## config.mk

```make
export PLATFORM = ihp-sg13g2
export DESIGN_NAME = bin2bcd_seq
export DESIGN_NICKNAME = d
export VERILOG_FILES = /design/src/rtl/bin2bcd_pkg.sv /design/src/rtl/bcd_add3.sv /design/src/rtl/bin2bcd_seq.sv
export SDC_FILE = /design/constraint.sdc
export NUM_CORES = 1
export LEC_CHECK = 0
export ABC_AREA = 1
export ABC_CLOCK_PERIOD_IN_PS = 2800
export BUFFER_PORTS_ARGS = -buffer_cell sg13g2_buf_2
export CORE_MARGIN = 25
export CORE_UTILIZATION = 56
export CTS_BUF_LIST = sg13g2_buf_8
export DETAILED_ROUTE_END_ITERATION = 10
export GPL_ROUTABILITY_DRIVEN = 0
export PLACE_DENSITY = 0.82
export SLEW_MARGIN = 10
export SYNTH_ARGS = -nofsm -noshare
export SYNTH_HDL_FRONTEND = slang
export SYNTH_SLANG_ARGS = --single-unit
```

## constraint.sdc

```tcl
create_clock -name clk -period 2.8 [get_ports clk]
set_input_delay 0 -clock clk [delete_from_list [all_inputs] [get_ports clk]]
set_output_delay 0 -clock clk [all_outputs]
set_load 0.01 [all_outputs]
```

## src/rtl/bin2bcd_pkg.sv

```systemverilog
// Shared types and constants for the sequential binary-to-BCD converter.
package bin2bcd_pkg;

    typedef enum logic [1:0] {
        IDLE  = 2'd0,
        SHIFT = 2'd1,
        DONE  = 2'd2
    } state_t;

    localparam int BCD_DIGIT_W = 4;

    // Counter must hold the value WIDTH itself, hence WIDTH+1.
    function automatic int cnt_width(input int width);
        return $clog2(width + 1);
    endfunction

endpackage

```

## src/rtl/bcd_add3.sv

```systemverilog
// Double-dabble digit adjust: adds 3 to a BCD digit of 5 or more.
module bcd_add3
    import bin2bcd_pkg::*;
(
    input  logic [BCD_DIGIT_W-1:0] i_digit,
    output logic [BCD_DIGIT_W-1:0] o_digit
);

    assign o_digit = (i_digit >= BCD_DIGIT_W'(5)) ? (i_digit + BCD_DIGIT_W'(3)) : i_digit;

endmodule

```

## src/rtl/bin2bcd_seq.sv

```systemverilog
// Sequential double-dabble binary-to-BCD converter, one shift per clock.
// Optional leading-zero blanking output is enabled with BIN2BCD_BLANK_EN.
module bin2bcd_seq
    import bin2bcd_pkg::*;
#(
    parameter int WIDTH  = 10,
    parameter int DIGITS = 4
) (
    input  logic                          clk,
    input  logic                          reset,
    input  logic                          start,
    input  logic [WIDTH-1:0]              bin_in,
    output logic                          ready,
    output logic                          done,
    output logic [BCD_DIGIT_W*DIGITS-1:0] bcd_out,
    output logic                          ovf,
`ifdef BIN2BCD_BLANK_EN
    output logic [DIGITS-1:0]             blank,
`endif
    output state_t                        dbg_state
);

    localparam int CW = cnt_width(WIDTH);
    localparam int SW = BCD_DIGIT_W * DIGITS;

    state_t           r_state;
    state_t           w_next;
    logic [WIDTH-1:0] r_bin;
    logic [SW-1:0]    r_scratch;
    logic [SW-1:0]    r_bcd;
    logic             r_sovf;
    logic             r_ovf;
    logic [CW-1:0]    r_cnt;
    logic [SW-1:0]    w_adj;
    logic             w_cnt_zero;

    for (genvar g = 0; g < DIGITS; g++) begin : g_adj
        bcd_add3 u_add3 (
            .i_digit (r_scratch[g*BCD_DIGIT_W +: BCD_DIGIT_W]),
            .o_digit (w_adj[g*BCD_DIGIT_W +: BCD_DIGIT_W])
        );
    end

    assign w_cnt_zero = (r_cnt == '0);

    always_ff @(posedge clk) begin
        if (reset) r_state <= IDLE;
        else       r_state <= w_next;
    end

    // SHIFT spends one extra cycle at count zero to publish the result.
    always_comb begin
        w_next = r_state;
        case (r_state)
            IDLE:    if (start) w_next = SHIFT;
            SHIFT:   if (w_cnt_zero) w_next = DONE;
            DONE:    w_next = IDLE;
            default: w_next = IDLE;
        endcase
    end

    always_comb begin
        ready = (r_state == IDLE);
        done  = (r_state == DONE);
    end

    always_ff @(posedge clk) begin
        if (reset) begin
            r_bin     <= '0;
            r_scratch <= '0;
            r_sovf    <= 1'b0;
            r_cnt     <= '0;
            r_bcd     <= '0;
            r_ovf     <= 1'b0;
        end else begin
            case (r_state)
                IDLE: begin
                    if (start) begin
                        r_bin     <= bin_in;
                        r_scratch <= '0;
                        r_sovf    <= 1'b0;
                        r_cnt     <= CW'(WIDTH);
                    end
                end
                SHIFT: begin
                    if (!w_cnt_zero) begin
                        r_scratch <= {w_adj[SW-2:0], r_bin[WIDTH-1]};
                        r_bin     <= {r_bin[WIDTH-2:0], 1'b0};
                        r_sovf    <= r_sovf | w_adj[SW-1];
                        r_cnt     <= r_cnt - 1'b1;
                    end else begin
                        r_bcd <= r_scratch;
                        r_ovf <= r_sovf;
                    end
                end
                default: ;
            endcase
        end
    end

`ifdef BIN2BCD_BLANK_EN
    logic [DIGITS-1:0] w_blank;
    logic [DIGITS-1:0] r_blank;

    // A digit blanks only when it and every more significant digit are zero.
    always_comb begin
        logic v_hi_zero;
        v_hi_zero = 1'b1;
        w_blank   = '0;
        for (int i = DIGITS - 1; i >= 1; i--) begin
            v_hi_zero  = v_hi_zero & (r_scratch[i*BCD_DIGIT_W +: BCD_DIGIT_W] == '0);
            w_blank[i] = v_hi_zero;
        end
    end

    always_ff @(posedge clk) begin
        if (reset)
            r_blank <= {{(DIGITS-1){1'b1}}, 1'b0};
        else if (r_state == SHIFT && w_cnt_zero)
            r_blank <= w_blank;
    end

    assign blank = r_blank;
`endif

    assign bcd_out   = r_bcd;
    assign ovf       = r_ovf;
    assign dbg_state = r_state;

endmodule

```

* Word-level counts from Yosys, hierarchy flattened
Index checks and enable logic that the tools add are counted.
** Word-level totals
- Flip-flop bits (word level) :: 50
- Output and inout bits :: 21
- Word-level logic and storage cells :: 47
** Cells by class
- Add/sub/neg operators :: 5
- $lt $le $gt $ge :: 4
- Equality and inequality tests :: 5
- Multiplexer cells :: 19
- Bitwise logic cells :: 1
- Reductions and logical operators :: 6
** Operators with widths (number)
- 16-bit 2-to-1 mux :: 2
- 16-bit case mux with 2 select lines :: 1
- 4-bit 2-to-1 mux :: 6
- 10-bit 2-to-1 mux :: 2
- 10-bit case mux with 2 select lines :: 1
- 4-bit by 2-bit adder with 4-bit output, second input constant :: 4
- 4-bit by 3-bit greater-or-equal comparator with 1-bit output, second input constant :: 4
- 4-bit case mux with 2 select lines :: 1
- 2-bit inequality test, second input constant :: 3
- 4-bit logical NOT :: 1
- 2-bit 2-to-1 mux :: 2
- 2-bit case mux with 2 select lines :: 1
- 2-bit AND reduction :: 2
- 4-bit by 1-bit subtractor with 4-bit output, second input constant :: 1
- 3-bit AND reduction :: 1
- 2-bit by 1-bit equality test with 1-bit output, second input constant :: 1
- 2-bit equality test, second input constant :: 1
- 2-bit logical NOT :: 1
- 1-bit 2-to-1 mux :: 2
- 1-bit case mux with 2 select lines :: 1
- 2-bit nonzero test :: 1
- 1-bit bitwise OR :: 1

* Longest topological paths before layout
Gate-level depths: netlist (run 1).
- Depth after elaboration :: 5
- Depth in mapped cells :: 9
- Gate-level depth less buffers :: 9

* By module
Synthesis (run 1) repeated with hierarchy kept, for this count alone.
** Second synthesis, totals
- Cells, all modules :: 357
- Area, all modules :: 4980.5 µm²
** By module, submodules not included
- bin2bcd_seq :: instances 1, cells an instance 301, area an instance 4443.5 µm², seq. area each 2449.4 µm²
- bcd_add3 :: instances 4, cells an instance 14, area an instance 134.3 µm², seq. area each 0.0 µm²

* Least setup slack after synthesis (run 1)
No wires, ideal clock.
- Path kind :: register -> register
- Start :: reg r_state[0] (netlist: dbg_state[0])
- End :: reg r_cnt[2]
- Setup time :: 0.126 ns
- Arrival time :: 0.782 ns
- Data required time :: 2.674 ns
- Path slack :: 1.892 ns
- Stages on the path, launching flop included :: 7
- Buffers on the path :: 1
- Clock period less this slack :: 0.908 ns
- Cell sequence :: dfrbpq_1 nor2_1 nand2_1 nand2_2 buf_4 nand3_1 a21oi_1
** On the way
- Cells in the longest elaborated chain, start to end :: 3
- Elaborated cells on any way between the ends :: 7
** RTL lines
- start, declared :: line bin2bcd_seq.sv:26 : state_t r_state;
- start signal, assigned :: line bin2bcd_seq.sv:48 : else r_state <= w_next;
- 2-bit logical NOT *
- net ready :: line bin2bcd_seq.sv:13 : output logic ready,
- 2-bit inequality test (no source line) / 2-bit nonzero test (equally long branches)
- 3-bit AND reduction (no source line)
- end signal, assigned :: line bin2bcd_seq.sv:82 : r_cnt <= CW'(WIDTH);
- end signal, assigned :: line bin2bcd_seq.sv:90 : r_cnt <= r_cnt - 1'b1;
- end, declared :: line bin2bcd_seq.sv:33 : logic [CW-1:0] r_cnt;
The timed path passes the listed nets; every way through them passes the cells marked *.
A chain may end at the register's enable or synchronous reset.

* Worst setup path in the final report (run 1)
- Start :: reg r_cnt[0]
- End :: reg r_scratch[9]
** On the way
- Cells in the longest elaborated chain, start to end :: 3
** RTL lines
- 4-bit logical NOT :: line bin2bcd_seq.sv:44 : assign w_cnt_zero = (r_cnt == '0);
- 2-bit inequality test (no source line)
- 3-bit AND reduction (no source line)
- end signal, assigned :: line bin2bcd_seq.sv:87 : r_scratch <= {w_adj[SW-2:0], r_bin[WIDTH-1]};
- end, declared :: line bin2bcd_seq.sv:29 : logic [SW-1:0] r_scratch;
No other way between the ends.

==> reports/metrics.cfg, run 1 <==
[floorplan]
tap_cells = 0
core_area_um2 = 7800
dieHeight_um = 141
start_util_pct = 58.9
die-area_um2 = 19800
die_w_um = 141
num_rows = 23
io_pins = 34

[place]
dpl.hpwl_mm = 6.00
io_buffer_count = 33
placed_cells = 377
dpl_worst_slack_ps = 1370

[synth]
synth_area_per_cell_um2 = 15.8
seq_area_frac_synth_pct = 53.3
yosysTopAreaCellShare_pct = 53.3
yosysMostFrequentCell = a21oi_1
ys_ff_latch = 50
synth_ff_type = dfrbpq_1
synth_top_area_cell = dfrbpq_1
ys_warn_count = 1
synthDistinctLibCells = 24
syn_area_um2 = 4590
yosys-top-cells-area = dfrbpq_1 53%, a21oi_1 10%, o21ai_1 5.1%
syn_inst = 290
synthTopCellsByCount = 52 x a21oi_1, 50 x dfrbpq_1, 34 x inv_1

[cells_and_area]
area_growth_pct = 18.6
fin_nets = 401
num_antenna_cells = 0
drive_gt1_share_pct = 16.8
utilization_pct = 69.8
fin_cells = 392

[grt]
grt_pass1_wl_mm = 12.5
grt_max_degree = 9
grt_pass1_vias = 2152
gr-total-overflow = 0
antenna_found_initial = 0
grt_usage_pct = 5.69

[clocking]
cts_made_buffers = 9
cts_max_level = 3
ctsLongestPathBuffers = 2
holdBufCountCts = 0
cts-resized-gates = 0
cts_tree = built
cts_num_sinks = 50
clock_latency_ps = 180
cts_setup_buffers = 0
clkTransAtPathRegs_ps = 30
cts-root-buf = buf_8

[worst_setup_path]
critPathCaptureType = flip-flop
cpPeakStageDelay_ps = 280
path_cells = nor3_2, nand2_1, nand2_2, nand2_2, inv_4, buf_1, buf_1, nand2_2, a21oi_1
path_max_fanout = 8
critPathTopFamily = buffers and inverters
crit_path_top_delay_cell = buf_1
cp-start-kind = flip-flop
crit_required_ps = 2840
worst-path-buf-inv = 3
r2r_end = r_scratch[9]$_SDFFE_PP0P_
cpMostUsedCell = nand2_2
arrival_ps = 1500
r2r_start = r_cnt[0]$_SDFFE_PP0P_
rrSetupSlack_ps = 1340
path_class = reg -> reg
reg2reg_depth = 9

[timing]
fin_setup_tns_ps = 0
period_share_pct = 52.2
rsz0062_at_grt = no
fmax_mhz = 685
drv_fanout = 0
setup_viol = 0
drv_slew = 0
finClkSkew_ps = 3.64
slew-limit-headroom_pct = 85.7
finalHoldViolations = 0
setup_slack_ps = 1340
period_needed_ps = 1460
tightest_slew_ps = 359

[hold_path]
hold_path_class = in -> reg
hold_end = r_bin[0]$_SDFFE_PP0P_
holdCritStartpoint = bin_in[0]
worstHoldPathCells = 3

[pwr]
vdd_ir_drop_max_uv = 2380
p_leak_nw = 174
total_power_mw = 1.65
pwr_density_cell_nw_per_um2 = 304

[route]
drt_wl_total_mm = 7.71
drc = 0
ant_nets = 0
drt_iter0_markers = 139
drt-pass1-iter-count = 4
viasPerCell = 5.30
avgRoutedWirePerCell_um = 19.7
num_vias = 2078

[run_status]
status = completed

[job]
drv_cap = 0

==> final cells by class <==
type | count | area (um2)
clock buffers | 9 | 212
inverters | 35 | 196
flip-flops and latches | 50 | 2450
repair buffers | 54 | 452
tie cells | 50 | 363
clock inverters | 6 | 32.7
multi-input cells | 188 | 1750
fillers | 375 | 2350
==> worst max path at each step <==
| stage | start | endpoint | cells after the start |
|---|---|---|---|
| 3_3_place_gp | r_cnt[0]$_SDFFE_PP0P_ | r_scratch[6]$_SDFFE_PP0P_ | 9 |
| 5_1_grt | r_cnt[0]$_SDFFE_PP0P_ | r_scratch[9]$_SDFFE_PP0P_ | 9 |
| 4_1_cts | r_cnt[0]$_SDFFE_PP0P_ | r_scratch[9]$_SDFFE_PP0P_ | 9 |
| 3_5_place_dp | r_cnt[0]$_SDFFE_PP0P_ | r_scratch[9]$_SDFFE_PP0P_ | 9 |
| 2_1_floorplan | dbg_state[0]$_SDFFE_PP0P_ | r_cnt[2]$_SDFFE_PP0P_ | 6 |
| 6_report | r_cnt[0]$_SDFFE_PP0P_ | r_scratch[9]$_SDFFE_PP0P_ | 9 |
==> power breakdown <==
group | internal [mW] | switching (mW) | total (mW)
clock network | 0.243 | 0.178 | 0.421
registers | 1.04 | 0.0184 | 1.06
logic | 0.0669 | 0.109 | 0.176
total | 1.35 | 0.305 | 1.65
==> layout by cell type (no fill, tap or decap), types with 2 or more instances in the layout <==
master / netlist / layout
dfrbpq_1: 50 / 50
a21oi_1: 52 / 52
nor2b_1: 10 / 10
o21ai_1: 26 / 26
a21o_1: 9 / 9
nor2_1: 8 / 8
a22oi_1: 2 / 2
nand2_2: 19 / 19
nand2b_1: 2 / 2
a21oi_2: 2 / 2
tiehi: 1 / 50
buf_2: 5 / 33
nand3_1: 20 / 20
nor3_2: 2 / 2
buf_8: 3 / 9
nand2_1: 32 / 32
buf_1: 5 / 21
inv_1: 34 / 40
==> sequential cells by signal, indices dropped and copies added, names as in the netlist <==
register,cells
r_scratch,16
r_bin,10
bcd_out,16
dbg_state,2
r_sovf,1
r_cnt,4
ovf,1
==> metal layers <==
| layer | track usage [%] | wire, um |
|---|---|---|
| Metal2 | 14.0 | 4080 |
| Metal3 | 9.09 | 3340 |
| Metal4 | 0.282 | 287 |
| Metal5 | 0 | 0 |
==> worst reg2reg max path: stages, from the launching register on <==
cell	delay (ps)
dfrbpq_1	210
nor3_2	150
nand2_1	90
nand2_2	70
nand2_2	110
inv_4	60
buf_1	170
buf_1	280
nand2_2	80
a21oi_1	100
==> stage by stage <==
stage	instance area [um2]	hold WS, ps
global placement	5210	209
detailed placement	5210	213
CTS	5450	26.8
floorplan	4950	128
global route	5450	25.8
finish	5450	36.9
==> cells by family after synthesis <==
logic type	count (synthesis)	synth area share, %
XOR/XNOR	2	0.632
buffers and inverters	51	8.53
other	1	0.158
AO/OA/AOI/OAI	92	19.3
flip-flops	50	53.3
AND/OR/NAND/NOR	94	18.0
(Power assumes the default switching activity.)
==> inputs of run 2 (changes only) <==
- ABC_AREA: 1 -> 0
- ABC_CLOCK_PERIOD_IN_PS: 2800 -> 1300
- CORE_UTILIZATION: 56 -> 53
- PLACE_DENSITY: 0.82 -> 0.81
- clock period: 2.8 -> 1.3 ns (I/O delays scaled with it)
==> run 2 against run 1 <==
Net effect: routed wire length is 3.0% higher; flip-flop and latch count stayed put; global-route usage hardly changed; largest cell class unchanged.
==> reports/metrics.cfg, run 2 <==
[run_status]
status = completed  ; unchanged

[cells_and_area]
num_antenna_cells = 0  ; unchanged
area_growth_pct = 21.4  ; was 18.6%
fin_cells = 390  ; was 392
fin_nets = 399  ; was 401
layout_commonest_cell = nand2_1  ; was a21oi_1
drive_gt1_share_pct = 13.3  ; was 16.8%
final_cell_mix = 53 x nand2_1, 50 x dfrbpq_1, 50 x tiehi, 49 x a21oi_1, 37 x buf_2  ; was 52 x a21oi_1, 50 x dfrbpq_1, 50 x tiehi, 40 x inv_1, 33 x buf_2
final_cell_area_um2 = 5540  ; was 5450 um2

[grt]
grt_pass1_vias = 2165  ; was 2,152
grt_pass1_wl_mm = 13.0  ; was 12.5 mm
antenna_found_initial = 0  ; unchanged
gr-total-overflow = 0  ; unchanged
grt_max_degree = 9  ; unchanged
grt_usage_pct = 5.67  ; was 5.69%

[timing]
fin_setup_tns_ps = 0  ; unchanged
period_needed_ps = 1190  ; was 1460 ps
drv_fanout = 0  ; unchanged
drv_slew = 0  ; unchanged
setup_viol = 0  ; unchanged
period_share_pct = 91.2  ; was 52.2%
fmax_mhz = 843  ; was 685 MHz
finClkSkew_ps = 2.97  ; was 3.64 ps
slew-limit-headroom_pct = 92.3  ; was 85.7%
finalHoldViolations = 0  ; unchanged
tightest_slew_ps = 192  ; was 359 ps
rsz0062_at_grt = no  ; unchanged

[synth]
synth_xor_area_share_pct = 1.27  ; was 0.632%
synthDistinctLibCells = 26  ; was 24
synth_area_per_cell_um2 = 16.5  ; was 15.8 um2
synth_top_area_cell = dfrbpq_1  ; unchanged
ys_ff_latch = 50  ; unchanged
syn_area_um2 = 4570  ; was 4590 um2
syn_inst = 276  ; was 290
synth_compound_area_share_pct = 16.2  ; was 19.3%
synthTopCellsByCount = 53 x nand2_1, 50 x dfrbpq_1, 49 x a21oi_1  ; was 52 x a21oi_1, 50 x dfrbpq_1, 34 x inv_1
yosysTopAreaCellShare_pct = 53.6  ; was 53.3%
ys_warn_count = 1  ; unchanged
yosys-top-cells-area = dfrbpq_1 54%, a21oi_1 9.7%, nand2_1 8.4%  ; was dfrbpq_1 53%, a21oi_1 10%, o21ai_1 5.1%
yosysMostFrequentCell = nand2_1  ; was a21oi_1
synth-simple-area-share_pct = 21.3  ; was 18.0%
synthMuxAreaShare_pct = 2.78  ; was 0%
seq_area_frac_synth_pct = 53.6  ; was 53.3%
synth_comb_area_leader = simple AND/OR/NAND/NOR gates  ; was compound AO/OA/AOI/OAI gates
synth_ff_type = dfrbpq_1  ; unchanged

[route]
viasPerCell = 5.61  ; was 5.30
num_vias = 2189  ; was 2,078
drt_iter0_markers = 172  ; was 139
ant_nets = 0  ; unchanged
avgRoutedWirePerCell_um = 20.4  ; was 19.7 um
drt-pass1-iter-count = 4  ; unchanged
drt_wl_total_mm = 7.94  ; was 7.71 mm
drc = 0  ; unchanged

[floorplan]
io_pins = 34  ; unchanged
start_util_pct = 54.6  ; was 58.9%
num_rows = 24  ; was 23
dieHeight_um = 143  ; was 141 um
tap_cells = 0  ; unchanged
die-area_um2 = 20400  ; was 19,800 um2
die_w_um = 143  ; was 141 um
core_area_um2 = 8360  ; was 7800 um2

[clocking]
cts_num_sinks = 50  ; unchanged
cts_tree = built  ; unchanged
clkTransAtPathRegs_ps = 30  ; about the same
cts-resized-gates = 0  ; unchanged
ctsLongestPathBuffers = 2  ; unchanged
cts_made_buffers = 9  ; unchanged
clock_latency_ps = 170  ; was 180 ps
cts-root-buf = buf_8  ; unchanged
cts_max_level = 3  ; unchanged

[worst_setup_path]
path_class = reg -> reg  ; unchanged
cp-start-kind = flip-flop  ; unchanged
arrival_ps = 1230  ; was 1500 ps
path_max_fanout = 8  ; unchanged
critPathCaptureType = flip-flop  ; unchanged
crit_required_ps = 1350  ; was 2840 ps

[place]
placed_cells = 369  ; was 377
dpl.hpwl_mm = 6.13  ; was 6.00 mm
postPlaceCellArea_um2 = 5240  ; was 5210 um2
io_buffer_count = 33  ; unchanged

[job]
drv_cap = 0  ; unchanged

[pwr]
p_leak_nw = 201  ; was 174 nW
pwr_density_cell_nw_per_um2 = 613  ; was 304 nW/um2
vdd_ir_drop_max_uv = 6520  ; was 2380 uV

[hold_path]
hold_path_class = in -> reg  ; unchanged

## run 2: repair_timing
action                                  CTS  global route
hold buffers                              2             0
hold endpoints to repair                  2             0
setup buffers                             0             4
endpoints found under the setup margin    0            10
## run 2: final timing paths
path	start	endpoint	slack (ps)	cells past startpoint
max	dbg_state[1]$_SDFFE_PP0P_	r_scratch[11]$_SDFFE_PP0P_	110	5
max reg2reg	dbg_state[1]$_SDFFE_PP0P_	r_scratch[11]$_SDFFE_PP0P_	110	5
min	bin_in[9]	r_bin[9]$_SDFFE_PP0P_	80	3
min reg2reg	r_sovf$_SDFFE_PP0P_	r_sovf$_SDFFE_PP0P_	290	2
## run 2: cells by family after synthesis
group                     after synthesis
xor gates and xnor gates                4
muxes                                   7
and+or+nand+nor                       116
DFF                                    50
AOI/OAI and AO/OA                      77
buffers and inverters                  21
other                                   1
## run 2: area by class of cell
cell class,instances,area (um2)
inverter,5,27.2
timing repair buffer,66,564
fill,423,2820
clock buffer,9,212
clock inverter,6,32.7
sequential,50,2450
multi-input combinational,204,1900
tie,50,363
## run 2: metrics by stage
step | hold slack (ps) | util (%) | worst slack (ps) | power [mW]
detailed placement | 145 | 62.6 | 112 | 2.50
finish | 84.8 | 66.3 | 114 | 3.40
floorplan | 106 | - | 237 | 2.43
global route | 94.5 | 66.3 | 6.25 | 3.53
global placement | 144 | 62.6 | 154 | 2.49
CTS | 75.3 | 66.0 | 87.2 | 3.41
## run 2: critical path, stage by stage, from the launching register on
cell and delay (ps):
dfrbpq_1 230, nand2b_1 220, buf_1 210, nor4_1 210
o21ai_1 100, a21oi_1 90
## run 2: routing by layer
layer / vias up / routed length, um / track usage (%)
Metal1: 1173 / - / -
Metal5: - / 0 / 0
Metal4: 0 / 222 / 0
Metal3: 59 / 3040 / 7.78
Metal2: 957 / 4680 / 15.9
## run 2: power breakdown
group | total, mW | switching, mW | internal [mW]
sequential | 2.19 | 0.0373 | 2.16
clock | 0.903 | 0.380 | 0.523
combinational | 0.303 | 0.180 | 0.123
total | 3.40 | 0.597 | 2.80
